**config.mk**
```make
export PLATFORM = ihp-sg13g2
export DESIGN_NAME = popcount_sched
export DESIGN_NICKNAME = d
export VERILOG_FILES = /design/src/rtl/popcount_sched.sv
export SDC_FILE = /design/constraint.sdc
export NUM_CORES = 1
export LEC_CHECK = 0
export BUFFER_PORTS_ARGS = -buffer_cell sg13g2_buf_1
export CAP_MARGIN = 30
export CORE_UTILIZATION = 32
export CTS_CLUSTER_SIZE = 6
export DETAILED_ROUTE_END_ITERATION = 8
export GPL_TIMING_DRIVEN = 0
export PLACE_DENSITY = 0.6
export SETUP_SLACK_MARGIN = 0.4
export SLEW_MARGIN = 20
export SYNTH_ARGS = -nofsm -noshare
export SYNTH_HDL_FRONTEND = slang
export SYNTH_SLANG_ARGS = --single-unit
```
**constraint.sdc**
```tcl
create_clock -name S_AXIS_ACLK -period 1.6 [get_ports S_AXIS_ACLK]
set_input_delay 0.16 -clock S_AXIS_ACLK [delete_from_list [all_inputs] [get_ports S_AXIS_ACLK]]
set_output_delay 0.16 -clock S_AXIS_ACLK [all_outputs]
set_load 0.005 [all_outputs]
```
**src/rtl/popcount_sched.sv**
```systemverilog
// popcount_sched
//   Front-end sequencer for the shared popcount engine. Two word sources feed
//   the engine's single input: the DMA AXI4-Stream and MMIO writes. Stream
//   bytes are masked by TKEEP, packet framing is tracked through TLAST, and a
//   COUNT_RST strobe clears the engine and aborts any open packet (the rest of
//   that packet is swallowed).
//
// Ports
//   S_AXIS_ACLK / S_AXIS_ARESETN   clock, synchronous active-low reset
//   S_AXIS_T*                      stream input (DATA, KEEP, LAST, VALID, READY)
//   WRITE_DATA / WRITE_VALID       MMIO word strobe into a one-entry buffer
//   COUNT_RST                      clear count, abort packet
//   ENG_DATA/VALID/READY           registered handshake into the engine
//   ENG_CLR                        one-cycle accumulator clear to the engine
//   ENG_BUSY / ENG_COUNT           engine status and running total
//   COUNT, COUNT_BUSY, PKT_DONE,
//   BEAT_CNT, MMIO_OVF             status towards the MMIO register block
module popcount_sched #(
  parameter int BEAT_W    = 16,
  parameter bit MMIO_PRIO = 1'b1
) (
  input  logic              S_AXIS_ACLK,
  input  logic              S_AXIS_ARESETN,
  input  logic [31:0]       S_AXIS_TDATA,
  input  logic [3:0]        S_AXIS_TKEEP,
  input  logic              S_AXIS_TLAST,
  input  logic              S_AXIS_TVALID,
  output logic              S_AXIS_TREADY,
  input  logic [31:0]       WRITE_DATA,
  input  logic              WRITE_VALID,
  input  logic              COUNT_RST,
  output logic [31:0]       ENG_DATA,
  output logic              ENG_VALID,
  input  logic              ENG_READY,
  output logic              ENG_CLR,
  input  logic              ENG_BUSY,
  input  logic [31:0]       ENG_COUNT,
  output logic [31:0]       COUNT,
  output logic              COUNT_BUSY,
  output logic              PKT_DONE,
  output logic [BEAT_W-1:0] BEAT_CNT,
  output logic              MMIO_OVF
);

  typedef enum logic [1:0] {
    ST_IDLE  = 2'd0,
    ST_PKT   = 2'd1,
    ST_FLUSH = 2'd2
  } state_t;

  function automatic logic [31:0] keep_mask(input logic [31:0] data,
                                            input logic [3:0]  keep);
    return data & {{8{keep[3]}}, {8{keep[2]}}, {8{keep[1]}}, {8{keep[0]}}};
  endfunction

  state_t            r_state;
  logic              r_mbuf_full;
  logic [31:0]       r_mbuf_data;
  logic              r_vld_p1;
  logic [31:0]       r_eng_data_p1;
  logic              r_rr_mmio;
  logic              r_clr;
  logic [31:0]       r_count;
  logic              r_pkt_done;
  logic [BEAT_W-1:0] r_beat_cnt;
  logic              r_ovf;

  logic w_out_free;
  logic w_flush;
  logic w_mmio_wins;
  logic w_tready;
  logic w_beat;
  logic w_fwd;
  logic w_mmio_go;

  // The engine register can take a new word when empty or handing off now.
  assign w_out_free  = !r_vld_p1 || ENG_READY;
  assign w_flush     = (r_state == ST_FLUSH);
  // Round-robin flag only matters when both sources compete.
  assign w_mmio_wins = r_mbuf_full && (MMIO_PRIO || !S_AXIS_TVALID || r_rr_mmio);
  // Flushed beats never reach the engine, so they need no free slot.
  assign w_tready    = S_AXIS_ARESETN && !COUNT_RST &&
                       (w_flush || (w_out_free && !w_mmio_wins));
  assign w_beat      = S_AXIS_TVALID && w_tready;
  assign w_fwd       = w_beat && !w_flush;
  assign w_mmio_go   = S_AXIS_ARESETN && !COUNT_RST && w_out_free && r_mbuf_full &&
                       (w_flush || w_mmio_wins);

  // Stage p0 -> p1: control, FSM and status
  always_ff @(posedge S_AXIS_ACLK) begin
    if (!S_AXIS_ARESETN) begin
      r_state     <= ST_IDLE;
      r_mbuf_full <= 1'b0;
      r_vld_p1    <= 1'b0;
      r_rr_mmio   <= 1'b1;
      r_clr       <= 1'b0;
      r_count     <= '0;
      r_pkt_done  <= 1'b0;
      r_beat_cnt  <= '0;
      r_ovf       <= 1'b0;
    end else begin
      r_clr   <= COUNT_RST;
      r_count <= ENG_COUNT;
      if (COUNT_RST) begin
        // Any unsent word and any buffered or coinciding MMIO write is lost.
        r_vld_p1    <= 1'b0;
        r_mbuf_full <= 1'b0;
        r_pkt_done  <= 1'b0;
        r_beat_cnt  <= '0;
        r_ovf       <= 1'b0;
        if (r_state == ST_PKT) r_state <= ST_FLUSH;
      end else begin
        if (w_mmio_go || w_fwd) r_vld_p1 <= 1'b1;
        else if (ENG_READY)     r_vld_p1 <= 1'b0;

        if (WRITE_VALID) begin
          if (!r_mbuf_full || w_mmio_go) r_mbuf_full <= 1'b1;
          else                           r_ovf       <= 1'b1;
        end else if (w_mmio_go) begin
          r_mbuf_full <= 1'b0;
        end

        if (w_mmio_go)  r_rr_mmio <= 1'b0;
        else if (w_fwd) r_rr_mmio <= 1'b1;

        if (w_fwd && !(&r_beat_cnt)) r_beat_cnt <= r_beat_cnt + 1'b1;

        if (w_beat) begin
          case (r_state)
            ST_IDLE: begin
              if (S_AXIS_TLAST) r_pkt_done <= 1'b1;
              else              r_state    <= ST_PKT;
            end
            ST_PKT: begin
              if (S_AXIS_TLAST) begin
                r_state    <= ST_IDLE;
                r_pkt_done <= 1'b1;
              end
            end
            ST_FLUSH: begin
              if (S_AXIS_TLAST) r_state <= ST_IDLE;
            end
            default: r_state <= ST_IDLE;
          endcase
        end
      end
    end
  end

  // Stage p0 -> p1: engine data register
  always_ff @(posedge S_AXIS_ACLK) begin
    if (!S_AXIS_ARESETN) begin
      r_eng_data_p1 <= '0;
    end else if (w_mmio_go) begin
      r_eng_data_p1 <= r_mbuf_data;
    end else if (w_fwd) begin
      r_eng_data_p1 <= keep_mask(S_AXIS_TDATA, S_AXIS_TKEEP);
    end
  end

  // MMIO buffer payload; occupancy is tracked by r_mbuf_full.
  always_ff @(posedge S_AXIS_ACLK) begin
    if (WRITE_VALID && (!r_mbuf_full || w_mmio_go)) r_mbuf_data <= WRITE_DATA;
  end

  assign S_AXIS_TREADY = w_tready;
  assign ENG_DATA      = r_eng_data_p1;
  assign ENG_VALID     = r_vld_p1;
  assign ENG_CLR       = r_clr;
  assign COUNT         = r_count;
  assign PKT_DONE      = r_pkt_done;
  assign BEAT_CNT      = r_beat_cnt;
  assign MMIO_OVF      = r_ovf;
  assign COUNT_BUSY    = (r_state != ST_IDLE) || r_mbuf_full || r_vld_p1 ||
                         ENG_BUSY || r_clr;

endmodule

```
; ---- After elaboration in Yosys (flattened, before gate mapping)
; Cells that the tools add are included.
[classes]
n_addsub = 1
n_eq_ne = 6
n_mux = 13
bitwise = 3
reduce_logical = 38
[op_table]
columns = op, n
row1 = two-way mux 32 bit, 2
row2 = AND 32 bit, 1
row3 = adder 16 x 1 -> 16 bit (second input constant), 1
row4 = AND reduction 16 bit, 1
row5 = logical AND 1 bit, 10
row6 = two-way mux 2 bit, 5
row7 = nonzero test 2 bit, 5
row8 = logical OR 1 bit, 9
row9 = OR reduction 2 bit, 3
row10 = zero test 1 bit, 5
row11 = two-way mux 1 bit, 5
row12 = inequality test 2 x 1 -> 1 bit (second input constant), 2
row13 = one-hot mux 2 bit (2 select lines), 1
row14 = AND reduction 2 bit, 2
row15 = AND reduction 4 bit, 1
row16 = inequality test 3 x 1 -> 1 bit (second input constant), 1
row17 = inequality test 3 bit (second input constant), 1
row18 = AND reduction 3 bit, 1
row19 = equality test 2 x 1 -> 1 bit (second input constant), 1
row20 = equality test 2 bit (second input constant), 1
row21 = zero test 2 bit, 1
row22 = NOT 1 bit, 2
[totals]
ff_bits = 119
inputBits = 108
output_inout_bits = 86
elab_cells = 71

; ---- Depth between registers and ports, before layout
; Gate-level depths: netlist (run 1).
[depth]
word_depth = 9
mapped_depth = 8
ltp_nobuf = 5

; ---- Least setup slack after synthesis (run 1)
; Ideal clock, no wire load.
[synth_path]
kind = input to register
start = input S_AXIS_ARESETN
end = register r_beat_cnt[3], in the netlist BEAT_CNT[3]
setup_time_ps = 124
t_arrival_ps = 1090
required_ps = 1476
path_slack_ps = 386
stages = 8
n_path_buf = 3
path_cell_list = buf_2 nand3b_1 or4_1 buf_1 buf_2 nor4_1 xnor2_1 nor2_1
[synth_between]
elab_chain_len = 5
word_cells_on_any_way = 7
cone_classes = bitwise: 1 / reduce/logical: 6
[synth_rtl]
columns = element, line_no
row1 = start: declaration, 23  ; input logic S_AXIS_ARESETN,
row2 = logical AND 1 bit (2 in series), 82  ; assign w_tready = S_AXIS_ARESETN && !COUNT_RST &&
row3 = logical AND 1 bit, 84  ; assign w_beat = S_AXIS_TVALID && w_tready;
row4 = logical AND 1 bit, 85  ; assign w_fwd = w_beat && !w_flush;
row5 = logical AND 1 bit, 126  ; if (w_fwd && !(&r_beat_cnt)) r_beat_cnt <= r_beat_cnt + 1'b1;
row6 = end signal: assignment, 126
row7 = end: declaration, 65  ; logic [BEAT_W-1:0] r_beat_cnt;
; Several ways; a longest one is shown, not always the timed one.
; A chain may end at the register's enable or synchronous reset.

; ---- Worst setup path in the final report (run 1)
[layout_path]
start = register r_beat_cnt[0], in the netlist BEAT_CNT[0]
end = register r_beat_cnt[1], in the netlist BEAT_CNT[1]
[layout_between]
elab_chain_len = 3
word_cells_on_any_way = 4
cone_classes = add/sub: 1 / reduce/logical: 3
[layout_rtl]
columns = element
row1 = "parallel branches: the longest is 3 deep, another holds adder 16 x 1 -> 16 bit"
; Several ways; the timed one is not identified.

==> impl_metrics.json, run 1 <==
{
  "dieWidth_um": 205.0,
  "r2r-end": "BEAT_CNT[1]",
  "r2r_start": "BEAT_CNT[0]",
  "yosysTopAreaCell": "dfrbpq_1",
  "synth_top_cell_area_share_pct": 63.02,
  "drive_gt1_share_pct": 14.50,
  "crit_fanout": 5,
  "synth.top_cells.by_area": "dfrbpq_1 (63%), a21oi_1 (7.0%), mux2_1 (6.3%)",
  "drv_fanout": 1,
  "finalPower_w": 0.009001,
  "fmax_mhz": 816.0,
  "cts_buffers": 49,
  "period_needed_ps": 1225,
  "path_delay_family": "simple AND/OR/NAND/NOR gates",
  "syn_inst": 449,
  "skew_ps": 3.354,
  "crit_required_ps": 1840,
  "pwr_density_cell_nw_per_um2": 577.2,
  "ys_seq_area_share_pct": 63.02,
  "worst-r2r-setup-slack_ps": 370,
  "fin_crit_sh_pct": 76.59,
  "area_delta_synth_final_pct": 68.60,
  "ys_types": 27,
  "cp_slowest_cell": "dfrbpq_2",
  "power.internal_w": 0.007542,
  "taps": 0,
  "outcome": "finished with violations",
  "die_y_um": 205.0,
  "worstHoldPathType": "in -> reg",
  "synth_flop_cell": "dfrbpq_1",
  "tightest_slew_ps": 308.0,
  "cts_buffer_depth": 3,
  "grt_pass1_vias": 4823,
  "placedCellCount": 787,
  "switchingPower_w": 0.001458,
  "fillers": 1518,
  "p_seq_share_pct": 47.4,
  "fin_nets": 1046,
  "antenna_left": 0,
  "vias": 4660,
  "initial_core_util_pct": 32.82,
  "place.gp.congestion": 0.5420,
  "synthTopCellsByCount": "dfrbpq_1 (119), a21oi_1 (71), o21ai_1 (38)",
  "viasPerCell": 4.931,
  "routed_wl_mm": 24.41,
  "overflow": 0,
  "cts_tree": "done",
  "portBuffers": 192,
  "grt_pass1_wl_mm": 35.85,
  "synth.avg_cell_area_um2": 20.60,
  "path_clk_slew_ps": 20,
  "synth_area_um2": 9250,
  "drt_iter0_markers": 180,
  "pre_cts_ws_ps": -248.9,
  "dp_hpwl_mm": 18.20,
  "combPwrFrac_pct": 6.5,
  "crit_chain": "nand4_1, buf_2, buf_8, nor4_2, buf_2, buf_1, nand3b_1, nand3_1, o21ai_1",
  "crit_top_cell": "buf_2",
  "finalSetupTns_ps": 0,
  "grt_antenna_before_repair": 0,
  "multi_input_area_um2": 3304,
  "worstSetupPathType": "reg -> reg",
  "hp-start": "COUNT_RST",
  "critPathBufInv": 4,
  "cp-end-kind": "flip-flop",
  "cts.sinks": 119,
  "slew-limit-headroom_pct": 87.72,
  "max_stage_delay_ps": 180,
  "clk_latency_ps": 370,
  "worst-r2r-cell-count": 9,
  "core-area_um2": 28180,
  "hold_end": "ENG_CLR",
  "synth_seq_cells": 119,
  "drv_slew": 0,
  "final_hold_viol_count": 0,
  "drc": 0,
  "yosysWarnings": 1,
  "cts_root_buf": "buf_8",
  "cp-start-kind": "flip-flop",
  "cp.arrival_ps": 1460,
  "switching_share_pct": 16.20,
  "drtPass1Iterations": 4,
  "max-vdd-ir-drop_uv": 10970,
  "clockPowerShare_pct": 46.1,
  "h-tree-depth": 5,
  "setup_viol": 0,
  "setup_ws_ps": 374.6,
  "diodes": 0,
  "grtUsageTotal_pct": 7.771,
  "wire_per_inst_um": 25.83,
  "num_rows": 44,
  "yosysMostFrequentCell": "dfrbpq_1",
  "violations": "fanout limit",
  "stdcell_count": 945,
  "rsz0062_at_grt": "true",
  "dieArea_um2": 42030,
  "io_pins": 194,
  "max_cap_viol_count": 0,
  "regArea_um2": 5848,
  "final_core_util_pct": 55.34,
  "p_leak_nw": 916.3,
  "min_path_cells": 2,
  "grt_start_max_net_pins": 17
}
==> placed cells by master (no fill, tap or decap), types with 6 or more instances in the layout <==
master / Yosys / final
a21oi_1: 71 / 51
a21oi_2: 0 / 20
and2_1: 33 / 33
and3_1: 34 / 34
buf_1: 26 / 236
buf_16: 0 / 28
buf_2: 5 / 12
buf_8: 0 / 53
dfrbpq_1: 119 / 109
dfrbpq_2: 0 / 10
dlygate4sd3_1: 0 / 66
inv_1: 7 / 16
mux2_1: 32 / 32
nand3_1: 11 / 11
nand4_1: 6 / 6
nor2_1: 16 / 16
o21ai_1: 38 / 38
tiehi: 1 / 119
xnor2_1: 7 / 7
==> final cells by class <==
| cell class | count | area share [%] |
|---|---|---|
| Inverter | 7 | 0.2443 |
| Tie cell | 119 | 5.538 |
| Sequential cell | 119 | 37.50 |
| Multi-Input combinational cell | 291 | 21.19 |
| Clock buffer | 49 | 9.645 |
| Buffer | 31 | 3.258 |
| Clock inverter | 9 | 0.3141 |
| Timing Repair Buffer | 320 | 22.32 |
==> per-layer routing <==
layer   wire [um]  share of wire, %  global-route usage [%]
Metal5          0                 0                       0
Metal3      10360                42                   11.80
Metal2      13710                56                   20.15
Metal4        336               1.4                 0.03180
==> kinds of logic after synthesis <==
kind of cell    after synthesis  synth area share, %
mux                          32                6.277
simple gates                138                15.16
compound gates              112                11.10
other cells                   1              0.07846
flops                       119                63.02
buf+inv                      38                2.942
xor+xnor                      9                1.412
==> sequential cells by signal (all words and copies together) (netlist names) <==
register	count
BEAT_CNT	16
COUNT	32
r_mbuf_data	32
r_state	2
ENG_CLR	1
ENG_DATA	32
r_mbuf_full	1
ENG_VALID	1
MMIO_OVF	1
PKT_DONE	1
==> per-stage QoR <==
step	hold WS (ps)	instance area [um2]
6_report	37.89	15590
5_1_grt	27.46	15590
4_1_cts	20.80	14930
3_5_place_dp	274.2	11700
3_3_place_gp	270.1	11500
2_1_floorplan	246.5	10110
==> power groups by stage <==
| stage | Clock, W | Sequential (W) | Combinational [W] |
|---|---|---|---|
| floorplan | 0 | 0.00428 | 0.000199 |
| global placement | 0 | 0.00429 | 0.000358 |
| detailed placement | 0 | 0.00430 | 0.000376 |
| CTS | 0.00422 | 0.00427 | 0.000519 |
| global route | 0.00439 | 0.00428 | 0.000638 |
| finish | 0.00415 | 0.00427 | 0.000583 |
==> how the worst max path moves through the flow <==
stage / endpoint / slack [ps] / depth (start not counted) / startpoint
finish: BEAT_CNT[1] / 370 / 9 / BEAT_CNT[0]
global route: BEAT_CNT[13] / 270 / 9 / BEAT_CNT[0]
CTS: r_mbuf_data[28] / 370 / 7 / ENG_VALID
detailed placement: ENG_DATA[11] / -250 / 9 / S_AXIS_ARESETN
global placement: ENG_DATA[10] / -50 / 7 / S_AXIS_ARESETN
floorplan: BEAT_CNT[3] / 390 / 8 / S_AXIS_ARESETN
==> what timing repair did <==
item | 4_1_cts | 5_1_grt
setup buffers | 17 | 17
endpoints found under the hold margin | 66 | 0
cloned | 0 | 0
gates resized for setup | 87 | 59
setup endpoints to repair | 75 | 72
pin swaps | 7 | 22
hold buffers | 66 | 0
No activity file was read; power rests on OpenSTA's default activity.
==> inputs of run 2 (changes only) <==
==> constraint.sdc (replaced) <==
create_clock -name S_AXIS_ACLK -period 1.3 [get_ports S_AXIS_ACLK]
set_input_delay 0.13 -clock S_AXIS_ACLK [delete_from_list [all_inputs] [get_ports S_AXIS_ACLK]]
set_output_delay 0.13 -clock S_AXIS_ACLK [all_outputs]
set_load 0.005 [all_outputs]
==> run 2 against run 1 <==
The flow still finishes with violations (fanout limit). Clock skew grew 2.0 ps. Register-to-register slack lost 290 ps. Utilization grew 3.0 points. Sequential share of layout area shrank 1.9 points. Global-route usage grew 0.27 points. Maximum frequency grew 0.85%. Hold slack lost 15 ps. Largest cell class unchanged. Largest power group unchanged.
==> impl_metrics.json, run 2 (synthesized netlist as in run 1, its figures left out) <==
{
  "outcome": "finished with violations",
  "violations": "fanout limit",
  "p_leak_nw": 885.6,
  "slew-limit-headroom_pct": 90.65,
  "rsz0062_at_grt": "true",
  "fin_area_um2": 16430,
  "grtUsageTotal_pct": 8.041,
  "drv_fanout": 1,
  "wire_per_inst_um": 26.17,
  "crit_fanout": 8,
  "drive_gt1_share_pct": 20.27,
  "max-vdd-ir-drop_uv": 16570,
  "switchingPower_w": 0.001808,
  "critPathBufInv": 3,
  "dp_hpwl_mm": 18.21,
  "vias": 4853,
  "clockPowerShare_pct": 45.7,
  "setup_ws_ps": 84.90,
  "cp.arrival_ps": 1450,
  "final_cell_mix": "buf_1 (234), tiehi (119), dfrbpq_1 (106)",
  "final_hold_viol_count": 0,
  "setup_viol": 0,
  "pwr_density_cell_nw_per_um2": 678.6,
  "wl_metal3_mm": 10.31,
  "grt_pass1_vias": 5055,
  "grt_antenna_before_repair": 0,
  "antenna_left": 0,
  "routed_wl_mm": 25.44,
  "drc": 0,
  "h-tree-depth": 5,
  "fin_nets": 1072,
  "drtPass1Iterations": 4,
  "combPwrFrac_pct": 7.1,
  "cts_buffer_depth": 3,
  "drv_slew": 0,
  "path_clk_slew_ps": 20,
  "cts_root_buf": "buf_8",
  "crit_required_ps": 1540,
  "grt_pass1_wl_mm": 37.28,
  "portBuffers": 192,
  "max_stage_delay_ps": 210,
  "cp-start-kind": "flip-flop",
  "clk_latency_ps": 360,
  "switching_share_pct": 16.22,
  "core-area_um2": 28180,
  "path_delay_family": "simple AND/OR/NAND/NOR gates",
  "cts_tree": "done",
  "crit_chain": "nand4_1, buf_4, nor4_2, buf_2, buf_8, nand3b_1, xor2_1, nor2_1",
  "dieWidth_um": 205.0,
  "p_seq_share_pct": 47.2,
  "metal2_length_mm": 14.78,
  "diodes": 0,
  "taps": 0,
  "io_pins": 194,
  "drt_iter0_markers": 214,
  "overflow": 0,
  "skew_ps": 5.378,
  "fmax_mhz": 823.0,
  "power.internal_w": 0.009339,
  "cp_slowest_cell": "dfrbpq_1",
  "metal4_length_um": 349,
  "cts_buffers": 49,
  "initial_core_util_pct": 32.82,
  "die_y_um": 205.0,
  "final_common_cell": "buf_1",
  "viasPerCell": 4.993,
  "dieArea_um2": 42030,
  "num_rows": 44,
  "pre_cts_ws_ps": -507.9,
  "period_needed_ps": 1215,
  "fillers": 1464,
  "cp-end-kind": "flip-flop",
  "place.gp.congestion": 0.5640,
  "tightest_slew_ps": 234.5,
  "worstSetupPathType": "reg -> reg",
  "grt_start_max_net_pins": 17,
  "area_delta_synth_final_pct": 77.60,
  "worstHoldPathType": "in -> reg",
  "fin_crit_sh_pct": 93.47,
  "max_cap_viol_count": 0,
  "cts.sinks": 119,
  "place_area_um2": 11870
}
-- run 2: worst paths after layout --
| path | start | end | slack (ps) | cells after the start |
|---|---|---|---|---|
| setup / recovery | BEAT_CNT[6] | BEAT_CNT[13] | 80 | 8 |
| setup reg to reg | BEAT_CNT[6] | BEAT_CNT[13] | 80 | 8 |
| hold reg to reg | PKT_DONE | PKT_DONE | 290 | 2 |
| hold / removal | S_AXIS_TDATA[20] | ENG_DATA[20] | 20 | 4 |
-- run 2: timing repair --
action	in CTS	in global routing
gates resized for setup	123	73
setup endpoints to repair	84	97
hold endpoints to repair	69	1
hold buffers	67	1
setup buffers	47	11
pin swaps	47	36
-- run 2: power by group through the flow --
stage          Clock [W]  Combinational, W  Sequential (W)
6_report         0.00510          0.000790         0.00526
5_1_grt          0.00536          0.000857         0.00528
4_1_cts          0.00518          0.000737         0.00526
3_5_place_dp           0          0.000484         0.00529
3_3_place_gp           0          0.000463         0.00529
2_1_floorplan          0          0.000265         0.00527
-- run 2: metrics by stage --
step,hold slack (ps),instances,util [%],total power (W),setup TNS [ps]
floorplan,216.5,567,-,0.005539,0
global placement,281.0,759,41.40,0.005748,-6295
detailed placement,280.7,787,42.13,0.005773,-23550
CTS,1.184,960,56.02,0.01117,0
global route,2.636,972,58.29,0.01149,0
finish,22.89,972,58.29,0.01115,0
-- run 2: routing by layer --
| layer | GRT usage, % | up-vias | part of all wire [%] |
|---|---|---|---|
| Metal5 | 0 | - | 0 |
| Metal2 | 21.17 | 2172 | 58 |
| Metal4 | 0.07420 | 0 | 1.4 |
| Metal3 | 11.94 | 70 | 41 |
| Metal1 | - | 2611 | - |
-- run 2: tightest hold or removal path, cell delays in order --
cell and delay, ps:
buf_1 50, and3_1 80, a21oi_2 40, a21oi_2 50
-- run 2: layout make-up --
type	count	area (um2)	area share (%)
inverter	7	38.10	0.2319
tie	119	863.7	5.257
timing repair buffer	346	3993	24.31
buffer	31	631.4	3.844
clock inverter	9	48.99	0.2982
multi-input combinational	291	3487	21.23
clock buffer	50	1511	9.200
sequential	119	5853	35.63
